[src/rtl/seq_count_rr_arb_up_dn.sv]
// Round-robin arbiter sharing one registered up/down counter among NREQ requesters.
// Define SEQ_COUNT_RR_ARB_SAT_EN to saturate at 0 and 2^WIDTH-1 instead of wrapping.
module seq_count_rr_arb_up_dn #(
    parameter int unsigned NREQ  = 4,
    parameter int unsigned WIDTH = 3,
    localparam int unsigned IDW  = (NREQ > 1) ? $clog2(NREQ) : 1
) (
    input  logic             clk,
    input  logic             reset,
    input  logic [NREQ-1:0]  req_val,
    input  logic [NREQ-1:0]  req_op,
    output logic [NREQ-1:0]  req_rdy,
    output logic             grant_val,
    output logic [IDW-1:0]   grant_id,
    output logic [WIDTH-1:0] out
);

    logic [WIDTH-1:0] counter_q, counter_d;
    logic [IDW-1:0]   ptr_q, ptr_d;

    logic             gnt_found;
    logic [IDW-1:0]   gnt_idx;
    logic [IDW:0]     arb_sum;
    logic [IDW-1:0]   arb_idx;
    logic             gnt_op;

    // Search from ptr upward, wrapping modulo NREQ; first valid requester wins.
    always_comb begin
        gnt_found = 1'b0;
        gnt_idx   = '0;
        arb_sum   = '0;
        arb_idx   = '0;
        for (int unsigned k = 0; k < NREQ; k++) begin
            arb_sum = {1'b0, ptr_q} + (IDW+1)'(k);
            if (arb_sum >= (IDW+1)'(NREQ)) begin
                arb_sum = arb_sum - (IDW+1)'(NREQ);
            end
            arb_idx = IDW'(arb_sum);
            if (!gnt_found && req_val[arb_idx]) begin
                gnt_found = 1'b1;
                gnt_idx   = arb_idx;
            end
        end
        if (reset) begin
            gnt_found = 1'b0;
            gnt_idx   = '0;
        end
    end

    assign gnt_op    = req_op[gnt_idx];
    assign grant_val = gnt_found;
    assign grant_id  = gnt_idx;
    assign req_rdy   = gnt_found ? (NREQ'(1) << gnt_idx) : '0;
    assign out       = counter_q;

    // Apply the single accepted command and rotate priority past the winner.
    always_comb begin
        counter_d = counter_q;
        ptr_d     = ptr_q;
        if (gnt_found) begin
            ptr_d = (gnt_idx == IDW'(NREQ - 1)) ? '0 : gnt_idx + IDW'(1);
`ifdef SEQ_COUNT_RR_ARB_SAT_EN
            if (!gnt_op && (counter_q != '1)) begin
                counter_d = counter_q + WIDTH'(1);
            end else if (gnt_op && (counter_q != '0)) begin
                counter_d = counter_q - WIDTH'(1);
            end
`else
            if (!gnt_op) begin
                counter_d = counter_q + WIDTH'(1);
            end else begin
                counter_d = counter_q - WIDTH'(1);
            end
`endif
        end
    end

    always_ff @(posedge clk) begin
        if (reset) begin
            counter_q <= '0;
            ptr_q     <= '0;
        end else begin
            counter_q <= counter_d;
            ptr_q     <= ptr_d;
        end
    end

endmodule

[config.mk]
export PLATFORM = asap7
export DESIGN_NAME = seq_count_rr_arb_up_dn
export DESIGN_NICKNAME = d
export VERILOG_FILES = /design/src/rtl/seq_count_rr_arb_up_dn.sv
export SDC_FILE = /design/constraint.sdc
export NUM_CORES = 1
export LEC_CHECK = 0
export BUFFER_PORTS_ARGS = -buffer_cell BUFx2_ASAP7_75t_R
export CORE_ASPECT_RATIO = 1.2
export CORE_MARGIN = 1
export CORE_UTILIZATION = 53
export CORNER = TC
export CTS_CLUSTER_DIAMETER = 8
export DETAILED_ROUTE_END_ITERATION = 8
export PLACE_DENSITY = 0.8
export SLEW_MARGIN = 20
export SYNTH_ARGS = -nofsm -noshare
export SYNTH_HDL_FRONTEND = slang
export SYNTH_SLANG_ARGS = --single-unit
[constraint.sdc]
# times in ps, capacitances in fF
create_clock -name clk -period 380 [get_ports clk]
set_input_delay 95 -clock clk [delete_from_list [all_inputs] [get_ports clk]]
set_output_delay 95 -clock clk [all_outputs]
set_load 2 [all_outputs]
[asap7_excerpts/config.mk]
# Excerpt of asap7/config.mk
# The design's config.mk overrides what is set with ?=.
export DONT_USE_CELLS          = *x1p*_ASAP7* *xp*_ASAP7*
export DONT_USE_CELLS          += SDF* ICG*
export IO_PLACER_H             ?= M4
export IO_PLACER_V             ?= M5
export PLACE_DENSITY ?= 0.60
export MIN_ROUTING_LAYER       ?= M2
export MIN_CLK_ROUTING_LAYER   ?= M4
export MAX_ROUTING_LAYER       ?= M7
[asap7_excerpts/tech.lef]
# Excerpt of asap7/lef/asap7_tech_1x_201209.lef
LAYER M2
  TYPE ROUTING ;
  DIRECTION HORIZONTAL ;
  WIDTH 0.018 ;
  PITCH 0.045 0.036 ;
END M2
LAYER M3
  TYPE ROUTING ;
  DIRECTION VERTICAL ;
  PITCH 0.036 ;
  WIDTH 0.018 ;
END M3
LAYER M4
  TYPE ROUTING ;
  DIRECTION HORIZONTAL ;
  PITCH 0.048 ;
  WIDTH 0.024 ;
END M4
LAYER M5
  TYPE ROUTING ;
  DIRECTION VERTICAL ;
  PITCH 0.048 ;
  WIDTH 0.024 ;
END M5
LAYER M6
  TYPE ROUTING ;
  DIRECTION HORIZONTAL ;
  PITCH 0.064 ;
  WIDTH 0.032 ;
END M6
LAYER M7
  TYPE ROUTING ;
  DIRECTION VERTICAL ;
  PITCH 0.064 ;
  WIDTH 0.032 ;
  TYPE ROUTING ;
  DIRECTION VERTICAL ;
END M7
# Excerpt of asap7/lef/asap7sc7p5t_28_R_1x_220121a.lef
SITE asap7sc7p5t
  CLASS CORE ;
  SIZE 0.054 BY 0.270 ;
END asap7sc7p5t
[asap7_excerpts/setRC.tcl]
# Excerpt of asap7/setRC.tcl
# Resistance in kohm and capacitance in fF, per um of wire. Final timing uses extracted values instead.
set_layer_rc -layer M2 -resistance 4.62311E-02 -capacitance 1.84542E-01
set_layer_rc -layer M3 -resistance 3.63251E-02 -capacitance 1.53955E-01
set_layer_rc -layer M4 -resistance 2.03083E-02 -capacitance 1.89434E-01
set_layer_rc -layer M5 -resistance 1.93005E-02 -capacitance 1.71593E-01
set_layer_rc -layer M6 -resistance 1.18619E-02 -capacitance 1.76146E-01
set_layer_rc -layer M7 -resistance 1.25311E-02 -capacitance 1.47030E-01
set_wire_rc -signal -resistance 3.23151E-02 -capacitance 1.73323E-01
set_wire_rc -clock -resistance 5.13971E-02 -capacitance 1.44549E-01
[asap7_excerpts/cells.lib]
/* Parts of the Liberty data used for synthesis and timing (excerpt, values as in the source). It
   holds, for a selection of cell families, the type with the most instances after synthesis (run
   1). Some cells of the worst setup path after synthesis (run 1) are included. Some of that path's
   arcs have their delay table, in full. Where several tables fit an arc's edges, the slowest sets
   its delay; tables that set no delay on this path are left out. Units and nominal conditions, the
   same in each file, are given once. Other cells, attributes and tables are omitted. */
/* asap7/lib/NLDM/asap7sc7p5t_AO_RVT_TT_nldm_211120.lib.gz */
library (asap7sc7p5t_AO_RVT_TT_nldm_211120) {
  delay_model : table_lookup;
  capacitive_load_unit (1,ff);
  leakage_power_unit : "1pW";
  time_unit : "1ps";
  voltage_unit : "1V";
  nom_temperature : 25;
  nom_voltage : 0.7;
  operating_conditions (PVT_0P7V_25C) {
    process : 1;
    temperature : 25;
    voltage : 0.7;
  }
  lu_table_template (delay_template_7x7_x1) {
    variable_1 : input_net_transition;
    variable_2 : total_output_net_capacitance;
  }
  cell (AO21x1_ASAP7_75t_R) {
    area : 0.08748;
    leakage_power () {
      value : 121.333;
    }
    pin (Y) {
      direction : output;
      function : "(A1 * A2) + (B)";
      timing () {
        related_pin : "B";
        timing_sense : positive_unate;
        timing_type : combinational;
        when : "(!A1 * A2)";
        cell_fall (delay_template_7x7_x1) {
          index_1 ("5, 10, 20, 40, 80, 160, 320");
          index_2 ("0.72, 1.44, 2.88, 5.76, 11.52, 23.04, 46.08");
          values ( \
            "20.81, 23.8612, 29.1279, 38.7999, 57.5879, 94.9455, 169.559", \
            "22.0584, 25.1099, 30.3734, 40.0511, 58.8442, 96.2096, 170.819", \
            "24.6174, 27.6486, 32.9208, 42.6057, 61.4042, 98.7667, 173.379", \
            "28.9417, 32.0751, 37.433, 47.1668, 65.987, 103.329, 177.942", \
            "35.149, 38.4277, 43.9538, 53.8348, 72.8262, 110.203, 184.794", \
            "44.1108, 47.6239, 53.3742, 63.4855, 82.4563, 120.003, 194.66", \
            "57.3373, 61.3034, 67.5283, 77.9373, 96.9572, 134.506, 209.271" \
          );
        }
      }
    }
    pin (A1) {
      direction : input;
      capacitance : 0.556025;
      rise_capacitance : 0.556025;
      fall_capacitance : 0.547479;
    }
    pin (A2) {
      direction : input;
      capacitance : 0.57002;
      rise_capacitance : 0.57002;
      fall_capacitance : 0.56961;
    }
    pin (B) {
      direction : input;
      capacitance : 0.570737;
      rise_capacitance : 0.56451;
      fall_capacitance : 0.570737;
    }
  }
}
/* asap7/lib/NLDM/asap7sc7p5t_INVBUF_RVT_TT_nldm_220122.lib.gz */
library (asap7sc7p5t_INVBUF_RVT_TT_nldm_211120) {
  cell (INVx1_ASAP7_75t_R) {
    area : 0.04374;
    leakage_power () {
      value : 51.1588;
    }
    pin (Y) {
      direction : output;
      function : "!A";
    }
    pin (A) {
      direction : input;
      capacitance : 0.619928;
      rise_capacitance : 0.619928;
      fall_capacitance : 0.619647;
    }
  }
}
/* asap7/lib/NLDM/asap7sc7p5t_SEQ_RVT_TT_nldm_220123.lib */
library (asap7sc7p5t_SEQ_RVT_TT_nldm_220123) {
  cell (DFFHQNx1_ASAP7_75t_R) {
    area : 0.2916;
    leakage_power () {
      value : 229.737;
    }
    pin (QN) {
      direction : output;
      function : "IQN";
    }
    pin (CLK) {
      direction : input;
      capacitance : 0.474736;
      rise_capacitance : 0.474467;
      fall_capacitance : 0.474736;
    }
    pin (D) {
      direction : input;
      capacitance : 0.558822;
      rise_capacitance : 0.558822;
      fall_capacitance : 0.555706;
    }
    ff (IQN,IQNN) {
      clocked_on : "CLK";
      next_state : "!D";
    }
  }
}
/* asap7/lib/NLDM/asap7sc7p5t_SIMPLE_RVT_TT_nldm_211120.lib.gz */
library (asap7sc7p5t_SIMPLE_RVT_TT_nldm_211120) {
  lu_table_template (delay_template_7x7_x1) {
    variable_1 : input_net_transition;
    variable_2 : total_output_net_capacitance;
  }
  cell (AND2x2_ASAP7_75t_R) {
    area : 0.08748;
    leakage_power () {
      value : 149.786;
    }
    pin (Y) {
      direction : output;
      function : "(A * B)";
      timing () {
        related_pin : "B";
        timing_sense : positive_unate;
        timing_type : combinational;
        cell_rise (delay_template_7x7_x1) {
          index_1 ("5, 10, 20, 40, 80, 160, 320");
          index_2 ("1.44, 2.88, 5.76, 11.52, 23.04, 46.08, 92.16");
          values ( \
            "19.3874, 22.9997, 29.2926, 41.028, 63.9819, 109.645, 200.823", \
            "21.042, 24.6474, 30.9179, 42.684, 65.5665, 111.298, 202.421", \
            "24.0901, 27.6689, 33.958, 45.7099, 68.6626, 114.338, 205.529", \
            "29.1856, 32.8519, 39.2134, 50.9233, 73.883, 119.549, 210.757", \
            "35.9253, 39.6315, 46.0417, 57.8838, 80.9535, 126.654, 217.862", \
            "44.7857, 48.6958, 55.1477, 66.9493, 90.0904, 136.087, 227.247", \
            "55.5272, 59.9823, 66.7524, 78.5316, 101.355, 147.208, 238.648" \
          );
        }
      }
    }
    pin (A) {
      direction : input;
      capacitance : 0.483326;
      rise_capacitance : 0.483326;
      fall_capacitance : 0.470103;
    }
    pin (B) {
      direction : input;
      capacitance : 0.526322;
      rise_capacitance : 0.526025;
      fall_capacitance : 0.526322;
    }
  }
  cell (NOR2x1_ASAP7_75t_R) {
    area : 0.08748;
    leakage_power () {
      value : 82.0628;
    }
    pin (Y) {
      direction : output;
      function : "(!A * !B)";
      timing () {
        related_pin : "B";
        timing_sense : negative_unate;
        timing_type : combinational;
        cell_rise (delay_template_7x7_x1) {
          index_1 ("5, 10, 20, 40, 80, 160, 320");
          index_2 ("0.72, 1.44, 2.88, 5.76, 11.52, 23.04, 46.08");
          values ( \
            "8.21993, 11.1629, 16.8677, 28.0452, 50.4656, 95.2178, 184.709", \
            "9.71345, 12.7294, 18.3724, 29.6078, 52.0548, 96.8005, 186.4", \
            "12.2779, 15.8252, 21.623, 32.8967, 55.2697, 99.886, 189.438", \
            "15.6756, 20.4139, 27.8606, 39.4473, 61.8779, 106.531, 195.971", \
            "19.9003, 26.358, 36.3008, 51.8688, 75.5422, 120.47, 208.914", \
            "25.2662, 33.8815, 47.4124, 68.0857, 99.8104, 147.629, 237.408", \
            "31.9081, 43.0836, 61.2083, 89.1961, 132.093, 195.567, 292.277" \
          );
        }
      }
    }
    pin (A) {
      direction : input;
      capacitance : 1.00136;
      rise_capacitance : 0.963743;
      fall_capacitance : 1.00136;
    }
    pin (B) {
      direction : input;
      capacitance : 1.01718;
      rise_capacitance : 1.01718;
      fall_capacitance : 1.01471;
    }
  }
}
# [The excerpt's cells in the synthesized netlist (run 1)]
[synth_cell_usage] lib_cell="INVx1" n=9 total_area_um2=0.394
[synth_cell_usage] lib_cell="AND2x2" n=6 total_area_um2=0.525
[synth_cell_usage] lib_cell="AO21x1" n=6 total_area_um2=0.525
[synth_cell_usage] lib_cell="DFFHQNx1" n=5 total_area_um2=1.458
[synth_cell_usage] lib_cell="NOR2x1" n=5 total_area_um2=0.437
[synth_cell_usage] lib_cell="types not in the excerpt (29)" n=53 total_area_um2=7.130
[synth_cell_usage] lib_cell="all cells" n=84 total_area_um2=10.468

# [Cell delays on the worst setup path before layout (run 1)]
# OpenSTA, ideal clock, no wires.
[synth_path_start] path_type="input -> output" input_arrival_ps=95.0
[synth_path_arcs] lib_cell="BUFx6f" pins="A to Y" edges="fall to fall" input_slew_ps=0.0 fanout=7 output_load_fF=5.99 cell_delay_ps=16.4
[synth_path_arcs] lib_cell="AO21x1" pins="B to Y" edges="fall to fall" input_slew_ps=11.5 fanout=7 output_load_fF=4.30 cell_delay_ps=35.5
[synth_path_arcs] lib_cell="AND2x2" pins="B to Y" edges="fall to fall" input_slew_ps=33.2 fanout=3 output_load_fF=2.33 cell_delay_ps=30.6
[synth_path_arcs] lib_cell="AO21x1" pins="B to Y" edges="fall to fall" input_slew_ps=13.3 fanout=5 output_load_fF=4.20 cell_delay_ps=35.7
[synth_path_arcs] lib_cell="NOR2x1" pins="B to Y" edges="fall to rise" input_slew_ps=32.2 fanout=2 output_load_fF=2.53 cell_delay_ps=23.8
[synth_path_arcs] lib_cell="AND2x2" pins="B to Y" edges="rise to rise" input_slew_ps=30.9 fanout=1 output_load_fF=2.00 cell_delay_ps=28.3
[synth_capture] arrival_time_ps=265.2 required_time_ps=285.0 slack_ps=19.8

==> results of run 1 <==
## area by class of cell
type | count | area (um2) | share of cell area (%)
Inverter | 11 | 0.554 | 4.19
Timing Repair Buffer | 26 | 2.06 | 15.5
Clock buffer | 4 | 0.423 | 3.19
Tap cell | 34 | 0.991 | 7.49
Multi-Input combinational cell | 62 | 7.74 | 58.5
Sequential cell | 5 | 1.47 | 11.1
## cells in the mapped netlist
master / number
INVx2: 1
AND5x1: 2
OR3x1: 4
OA211x2: 3
NOR2x1: 5
OR4x1: 1
OA21x2: 1
AOI22x1: 2
XNOR2x1: 1
NAND3x1: 2
AO221x1: 3
OR2x2: 2
OAI22x1: 1
BUFx4f: 1
AO211x2: 1
AND2x6: 1
AOI211x1: 3
AND2x4: 1
NAND2x1: 3
BUFx6f: 3
AND3x1: 3
XNOR2x2: 1
AND2x2: 6
OAI21x1: 1
INVx5: 1
BUFx3: 2
AO22x1: 2
OA22x2: 1
AO21x1: 6
AO31x2: 4
INVx1: 9
DFFHQNx1: 5
OR4x2: 1
OA31x2: 1
## layer usage
metal / vias up / wire, um / GRT usage (%)
M4: 9 / 19 / 1.47
M3: 46 / 105 / 12.7
M5: 0 / 10 / 3.60
M7: - / 0 / 0
M2: 472 / 70 / 12.4
M1: 352 / - / -
M6: 0 / 0 / 0
## critical path, stage by stage
cell and delay, ps:
BUFx2 25, OR2x2 27, OA22x2 24, AO221x2 49
INVx5 14, AND2x2 22, BUFx2 22
## worst max-delay path by stage
stage	slack, ps	cells past startpoint	from	end
2_1_floorplan	20	6	req_val[1]	req_rdy[2]
3_3_place_gp	2	7	req_val[0]	req_rdy[1]
3_5_place_dp	-1	7	req_val[0]	req_rdy[1]
4_1_cts	4	6	ptr_q[1]	req_rdy[2]
5_1_grt	1	7	req_val[1]	req_rdy[2]
6_report	6	7	req_val[0]	req_rdy[1]
## through the flow
step | setup TNS, ps | cells
global placement | 0 | 137
finish | 0 | 142
global route | 0 | 142
CTS | 0 | 141
floorplan | 0 | 84
detailed placement | -1.36 | 137
## report_power, final
part	internal [W]	total (W)	switching [W]
Combinational	0.0000242	0.0000486	0.0000243
Clock	0.0000190	0.0000272	0.00000822
Sequential	0.0000201	0.0000236	0.00000352
## flip-flops by register name (all words and copies together) (netlist names)
name / count
out: 3
ptr_q: 2
## logic make-up after synthesis
family / synth area share, %
xor+xnor: 3.20
compound gates: 40.9
flops: 13.9
simple gates: 29.7
buf+inv: 12.3
## what timing repair did
| action | CTS | global route |
|---|---|---|
| endpoints found under the hold margin | 0 | 0 |
| pin swaps | 0 | 0 |
| resized for setup | 2 | 0 |
| setup buffers | 0 | 1 |
| endpoints found under the setup margin | 4 | 1 |
==> results.py, run 1 <==
metrics = {
    "clock_tree": {
        "cts_htree_levels": 1,
        "clkSinkCount": 5,
        "cts_tree": "built",
        "cts_hold_buf": 0,
        "cts.path.max_buffers": 2,
        "path_clk_slew_ps": 14,
        "clockRootBuffer": "BUFx2",
        "clk_latency_ps": 38,
        "cts-buffers-inserted": 3,
    },
    "timing": {
        "whs_ps": 70.4,
        "worst_pin_slew_ps": 48.1,
        "finalWorstSetupSlack_ps": 5.60,
        "rsz0062_at_grt": "no",
        "fin_skew_ps": 2.37,
        "fmax_mhz": 2670,
        "period_share_pct": 98.5,
        "finalMaxSlewViolations": 0,
        "fin_crit_ps": 374,
        "finalSetupViolCount": 0,
        "final-hold-violation-count": 0,
        "max-slew-margin-rel_pct": 85.0,
    },
    "synth": {
        "syn_nets": 94,
        "ys_warn_count": 1,
        "synth_seq_cells": 5,
        "synth_cell_types": 34,
        "synth_area_leaders": "DFFHQNx1 14%, AO31x2 8.9%, AND2x2 5.0%",
        "synth_top_area_cell": "DFFHQNx1",
        "synth_top_area_share_pct": 13.9,
        "avgSynthCellArea_um2": 0.125,
        "syn_area_um2": 10.5,
        "syn-instance-count": 84,
        "yosysSeqAreaShare_pct": 13.9,
    },
    "grt": {
        "track_usage_pct": 6.20,
        "grt_max_degree": 12,
        "grt-ovfl-total": 0,
        "grt_pass1_wl_um": 337,
        "grt_pass1_vias": 840,
    },
    "route": {
        "drt_wl_total_um": 205,
        "dr.pass1.iters": 2,
        "post_drt_via_cell_ratio": 6.19,
        "drt_iter0_drc": 30,
        "wl_per_cell_um": 1.44,
        "drc": 0,
        "ant_nets": 0,
        "vias": 879,
    },
    "finish": {
        "synthToLayoutAreaGrowth_pct": 26.5,
        "fillers": 110,
        "drive_gt1_share_pct": 52.8,
        "finalNetCount": 119,
        "mostFrequentLayoutCells": "22 x BUFx2, 9 x INVx1, 6 x AO21x1, 6 x AND2x2, 6 x BUFx3",
        "antenna_cells": 0,
        "utilization_pct": 72.2,
        "stdcell_area_um2": 13.2,
        "final_common_cell": "BUFx2",
    },
    "setup_path": {
        "start_kind": "input port",
        "required_ps": 285,
        "crit_arrival_ps": 279,
        "critPathMaxFanout": 8,
        "crit_type": "in -> out",
        "endpoint_kind": "primary output",
        "regToRegSetupSlack_ps": 69,
        "r2r-end": "out[2]",
        "reg2reg_from": "ptr_q[1]",
        "worst-r2r-cell-count": 8,
    },
    "power": {
        "power_w": 0.0000994,
        "p_leak_nw": 10.3,
        "vdd.ir_drop.worst_mv": 3.30,
        "p_per_area_mw_per_mm2": 7510,
    },
    "die": {
        "die_w_um": 6.06,
        "core-area_um2": 18.3,
        "start_util_pct": 57.1,
        "dieArea_um2": 41.6,
        "die_h_um": 6.87,
        "io_pins": 20,
        "rows": 17,
    },
    "flow_run": {
        "max_cap_violations": 0,
    },
    "worst_hold_path": {
        "hold_path_depth": 2,
        "min_path_type": "reg -> reg",
        "min_from": "out[1]",
        "hold_path_end": "out[1]",
    },
    "status": {
        "outcome": "complete, no violations",
    },
    "placement": {
        "portBuffers": 19,
        "gp_congestion": 0.495,
        "pre_cts_ws_ps": -1.36,
        "post-dp-hpwl_um": 164,
        "dpl_cell_area_um2": 12.6,
    },
}
No activity file was read; power rests on OpenSTA's default activity.
==> run 2: changes to the inputs <==
--- a/config.mk
+++ b/config.mk
@@ -6,13 +6,12 @@
 export NUM_CORES = 1
 export LEC_CHECK = 0
 export BUFFER_PORTS_ARGS = -buffer_cell BUFx2_ASAP7_75t_R
-export CORE_ASPECT_RATIO = 1.2
 export CORE_MARGIN = 1
 export CORE_UTILIZATION = 53
 export CORNER = TC
 export CTS_CLUSTER_DIAMETER = 8
 export DETAILED_ROUTE_END_ITERATION = 8
-export PLACE_DENSITY = 0.8
+export PLACE_DENSITY = 0.79
 export SLEW_MARGIN = 20
 export SYNTH_ARGS = -nofsm -noshare
 export SYNTH_HDL_FRONTEND = slang
==> run 2 against run 1 <==
  * Sequential share of layout area is 0.25 points lower
  * Combinational power up 2%
  * Setup slack better by 8.4 ps
  * Cell count up 1.4%
  * Critical path depth stayed put
  * Sequential cell count did not move
  * First-iteration DRC count decreased by 90%
==> results.py, run 2 (same netlist as run 1, synthesis figures left out) <==
metrics = {
    "clock_tree": {
        "cts_tree": "built",
        "cts.path.max_buffers": 2,
        "cts_htree_levels": 1,
        "path_clk_slew_ps": 13,
        "clk_latency_ps": 37,
        "cts-buffers-inserted": 3,
        "clkSinkCount": 5,
        "clockRootBuffer": "BUFx2",
    },
    "setup_path": {
        "r2r-end": "out[2]",
        "regToRegSetupSlack_ps": 61,
        "reg2reg_from": "ptr_q[1]",
        "crit_start": "req_val[2]",
        "start_kind": "input port",
        "crit_type": "in -> out",
        "worst-r2r-cell-count": 9,
        "critPathMaxFanout": 7,
        "endpoint": "req_rdy[1]",
        "required_ps": 285,
        "endpoint_kind": "primary output",
        "crit_arrival_ps": 271,
    },
    "power": {
        "vdd.ir_drop.worst_mv": 3.25,
        "p_leak_nw": 10.8,
        "p_per_area_mw_per_mm2": 7400,
    },
    "grt": {
        "track_usage_pct": 6.23,
        "grt_pass1_vias": 868,
        "grt_max_degree": 12,
        "grt-ovfl-total": 0,
        "grt_pass1_wl_um": 342,
    },
    "die": {
        "io_pins": 20,
        "rows": 16,
        "start_util_pct": 55.4,
        "core-area_um2": 18.9,
        "die_h_um": 6.44,
        "die_w_um": 6.44,
        "dieArea_um2": 41.5,
    },
    "finish": {
        "largest_reg_flops": 3,
        "fillers": 113,
        "antenna_cells": 0,
        "drive_gt1_share_pct": 55.4,
        "finalNetCount": 123,
        "synthToLayoutAreaGrowth_pct": 29.4,
        "mostFrequentLayoutCells": "22 x BUFx2, 10 x BUFx3, 9 x INVx1",
        "final_common_cell": "BUFx2",
    },
    "timing": {
        "final-hold-violation-count": 0,
        "max-slew-margin-rel_pct": 83.1,
        "fin_skew_ps": 3.79,
        "fin_crit_ps": 366,
        "finalWorstSetupSlack_ps": 14.0,
        "finalSetupViolCount": 0,
        "worst_pin_slew_ps": 54.1,
        "finalMaxSlewViolations": 0,
        "rsz0062_at_grt": "no",
        "fmax_mhz": 2730,
        "period_share_pct": 96.3,
        "setup_tns_ps": 0,
    },
    "placement": {
        "gp_congestion": 0.476,
        "pre_cts_ws_ps": 5.83,
        "post-dp-hpwl_um": 169,
        "portBuffers": 19,
    },
    "route": {
        "vias": 882,
        "post_drt_via_cell_ratio": 6.13,
        "dr.pass1.iters": 2,
        "drt_iter0_drc": 3,
        "drt_wl_total_um": 194,
        "wl_per_cell_um": 1.35,
        "ant_nets": 0,
        "drc": 0,
    },
    "worst_hold_path": {
        "min_path_type": "reg -> reg",
    },
    "status": {
        "outcome": "complete, no violations",
    },
    "flow_run": {
        "max_cap_violations": 0,
    },
}
## run 2: cell types whose count changed in the layout (fill, tap and decap cells not counted), sizes merged
cell / delta
BUF: +4
## run 2: layout make-up
class                           instances  area [um2]  area share, %
Sequential cell                         5        1.47           10.9
Inverter                               11       0.554           4.09
Tap cell                               32       0.933           6.89
Clock buffer                            4       0.423           3.12
Timing Repair Buffer                   30        2.41           17.8
Multi-Input combinational cell         62        7.76           57.3
## run 2: repair_timing
item / 4_1_cts / 5_1_grt
setup endpoints to repair: 4 / 3
setup buffers: 0 / 2
pin swaps: 0 / 0
hold buffers: 0 / 0
resized for setup: 1 / 2
## run 2: power by group
group          switching (W)  total (W)  internal, W
Clock             0.00000759  0.0000266    0.0000190
Combinational      0.0000239  0.0000496    0.0000257
Sequential        0.00000398  0.0000241    0.0000201
Total              0.0000355   0.000100    0.0000647
## run 2: how the worst min path moves through the flow
stage | start | endpoint | cells past startpoint
CTS | out[1] | out[1] | 2
global route | out[2] | out[2] | 2
floorplan | out[2] | out[2] | 2
detailed placement | out[1] | out[1] | 2
finish | out[1] | out[1] | 2
global placement | out[1] | out[1] | 2
## run 2: worst max-delay path: stages
cell	delay, ps
BUFx2	22
OR2x2	26
OA22x2	24
AO221x2	47
INVx5	14
AND2x2	22
BUFx2	21
## run 2: per-stage QoR
step | power (W) | instances | hold slack [ps] | util, % | instance area, um2
2_1_floorplan | 0.0000620 | 84 | 69.4 | - | 10.5
3_5_place_dp | 0.0000721 | 138 | 70.7 | 68.3 | 12.9
4_1_cts | 0.0000986 | 142 | 71.3 | 70.6 | 13.3
5_1_grt | 0.000103 | 144 | 74.6 | 71.7 | 13.5
3_3_place_gp | 0.0000716 | 138 | 70.1 | 68.3 | 12.9
6_report | 0.000100 | 144 | 69.5 | 71.7 | 13.5
## run 2: metal layers
metal | wire [um] | up-vias | GRT usage [%]
M2 | 71 | 467 | 11.9
M1 | - | 361 | -
M5 | 6 | 0 | 2.69
M7 | 0 | - | 0
M3 | 105 | 44 | 14.4
M4 | 11 | 10 | 0.909
M6 | 0 | 0 | 0
==> run 3: changes to the inputs <==
--- a/config.mk
+++ b/config.mk
@@ -11,6 +11,7 @@
 export CORNER = TC
 export CTS_CLUSTER_DIAMETER = 8
 export DETAILED_ROUTE_END_ITERATION = 8
+export MAX_ROUTING_LAYER = M5
 export PLACE_DENSITY = 0.79
 export SLEW_MARGIN = 20
 export SYNTH_ARGS = -nofsm -noshare
==> run 3 against run 2 <==
  * Setup slack improved by 0.064 ps
  * Critical path depth is the same
  * Worst hold slack got worse by 0.24 ps
  * Maximum frequency hardly changed
  * Sequential power is essentially flat
  * Non-clock buffer count did not move
  * Cell count stayed put
  * Utilization is the same
  * Sequential share of layout area did not move
  * Design area is the same
==> results.py, run 3 (same netlist as run 1, synthesis figures left out) <==
metrics = {
    "placement": {
        "gp_congestion": 0.523,
        "post-dp-hpwl_um": 169,
        "pre_cts_ws_ps": 5.79,
        "portBuffers": 19,
    },
    "timing": {
        "finalMaxSlewViolations": 0,
        "fmax_mhz": 2730,
        "finalWorstSetupSlack_ps": 14.1,
        "final-hold-violation-count": 0,
        "fin_crit_ps": 366,
        "setup_tns_ps": 0,
        "rsz0062_at_grt": "no",
        "period_share_pct": 96.3,
        "max-slew-margin-rel_pct": 83.1,
        "worst_pin_slew_ps": 54.1,
        "whs_ps": 69.3,
        "fin_skew_ps": 3.96,
        "finalSetupViolCount": 0,
    },
    "clock_tree": {
        "path_clk_slew_ps": 13,
        "cts.path.max_buffers": 2,
        "clk_latency_ps": 38,
        "clkSinkCount": 5,
        "cts_htree_levels": 1,
        "clockRootBuffer": "BUFx2",
        "cts-buffers-inserted": 3,
        "cts_tree": "built",
    },
    "setup_path": {
        "required_ps": 285,
        "path_cells": "BUFx2 -> OR2x2 -> OA22x2 -> AO221x2 -> INVx5 -> AND2x2 -> BUFx2",
        "endpoint_kind": "primary output",
        "cpLargestDelayFamily": "compound AO/OA/AOI/OAI gates",
        "crit_path_top_delay_cell": "AO221x2",
        "crit_arrival_ps": 271,
        "r2r-end": "out[2]",
        "critPathMaxStageDelay_ps": 48,
        "reg2reg_from": "ptr_q[1]",
        "regToRegSetupSlack_ps": 61,
        "critPathMaxFanout": 7,
        "cp.depth": 7,
        "worst-r2r-cell-count": 9,
        "cp_common_cell": "BUFx2",
        "start_kind": "input port",
        "crit_start": "req_val[2]",
        "path_buf_inv": 3,
        "endpoint": "req_rdy[1]",
        "crit_type": "in -> out",
    },
    "die": {
        "core-area_um2": 18.9,
        "rows": 16,
        "die_w_um": 6.44,
        "dieArea_um2": 41.5,
        "io_pins": 20,
        "start_util_pct": 55.4,
        "die_h_um": 6.44,
    },
    "finish": {
        "drive_gt1_share_pct": 55.4,
        "finalNetCount": 123,
        "largest_reg_flops": 3,
        "final_common_cell": "BUFx2",
        "antenna_cells": 0,
        "synthToLayoutAreaGrowth_pct": 29.4,
        "fillers": 113,
        "mostFrequentLayoutCells": "22 x BUFx2, 10 x BUFx3, 9 x INVx1",
    },
    "route": {
        "post_drt_via_cell_ratio": 6.00,
        "drc": 0,
        "drt_iter0_drc": 3,
        "wl_per_cell_um": 1.35,
        "drt_wl_total_um": 194,
        "vias": 864,
        "dr.pass1.iters": 2,
        "ant_nets": 0,
    },
    "power": {
        "vdd.ir_drop.worst_mv": 3.26,
        "p_leak_nw": 10.8,
        "p_per_area_mw_per_mm2": 7400,
    },
    "grt": {
        "grt-ovfl-total": 0,
        "track_usage_pct": 8.13,
        "grt_pass1_wl_um": 343,
        "grt_max_degree": 12,
        "grt_pass1_vias": 868,
    },
    "flow_run": {
        "max_cap_violations": 0,
    },
    "worst_hold_path": {
        "min_path_type": "reg -> reg",
        "hold_path_depth": 2,
    },
    "status": {
        "outcome": "complete, no violations",
    },
}
==> run 3: cell counts in the layout (fill, tap and decap cells not counted) <==
Identical to the previous run, type by type.
==> run 3: cell type report <==
type | instances | area, um2 | area share [%]
Multi-Input combinational cell | 62 | 7.76 | 57.3
Inverter | 11 | 0.554 | 4.09
Sequential cell | 5 | 1.47 | 10.9
Tap cell | 32 | 0.933 | 6.89
Clock buffer | 4 | 0.423 | 3.12
Timing Repair Buffer | 30 | 2.41 | 17.8
==> run 3: worst min path at each step <==
stage / start / to
after detailed placement: out[1] / out[1]
after global routing: out[2] / out[2]
after CTS: out[1] / out[1]
after floorplan: out[2] / out[2]
after global placement: out[1] / out[1]
final: out[1] / out[1]
==> run 3: layer usage <==
metal	GRT usage, %	wire (um)	share of wire [%]
M2	12.3	75	39
M3	14.4	103	53
M4	0.505	8	4.1
M5	2.69	6	3.1
M6	-	0	0
M7	-	0	0
==> run 3: timing repair <==
| item | in CTS | in global routing |
|---|---|---|
| gates resized for setup | 1 | 2 |
| gates cloned | 0 | 0 |
| setup endpoints to repair | 4 | 3 |
| hold buffers | 0 | 0 |
| setup buffers | 0 | 2 |
==> run 3: where the power goes <==
| group | switching (W) | internal (W) | leakage [nW] | total, W |
|---|---|---|---|---|
| registers | 0.00000396 | 0.0000201 | 1.19 | 0.0000240 |
| logic | 0.0000239 | 0.0000257 | 9.08 | 0.0000495 |
| clock network | 0.00000768 | 0.0000190 | 0.512 | 0.0000267 |
| total | 0.0000355 | 0.0000647 | 10.8 | 0.000100 |
==> run 3: tightest hold or removal path, delay by kind of cell, from the launching register on <==
| kind | cells | cell delay [ps] |
|---|---|---|
| AO/OA/AOI/OAI | 1 | 10 |
| buffers and inverters | 1 | 18 |
| flip-flops | 1 | 53 |
==> run 3: through the flow <==
stage          util (%)  cell area, um2  power [W]  instances
2_1_floorplan         -            10.5  0.0000620         84
3_3_place_gp       68.3            12.9  0.0000716        138
3_5_place_dp       68.3            12.9  0.0000721        138
4_1_cts            70.6            13.3  0.0000986        142
5_1_grt            71.7            13.5   0.000103        144
6_report           71.7            13.5   0.000100        144
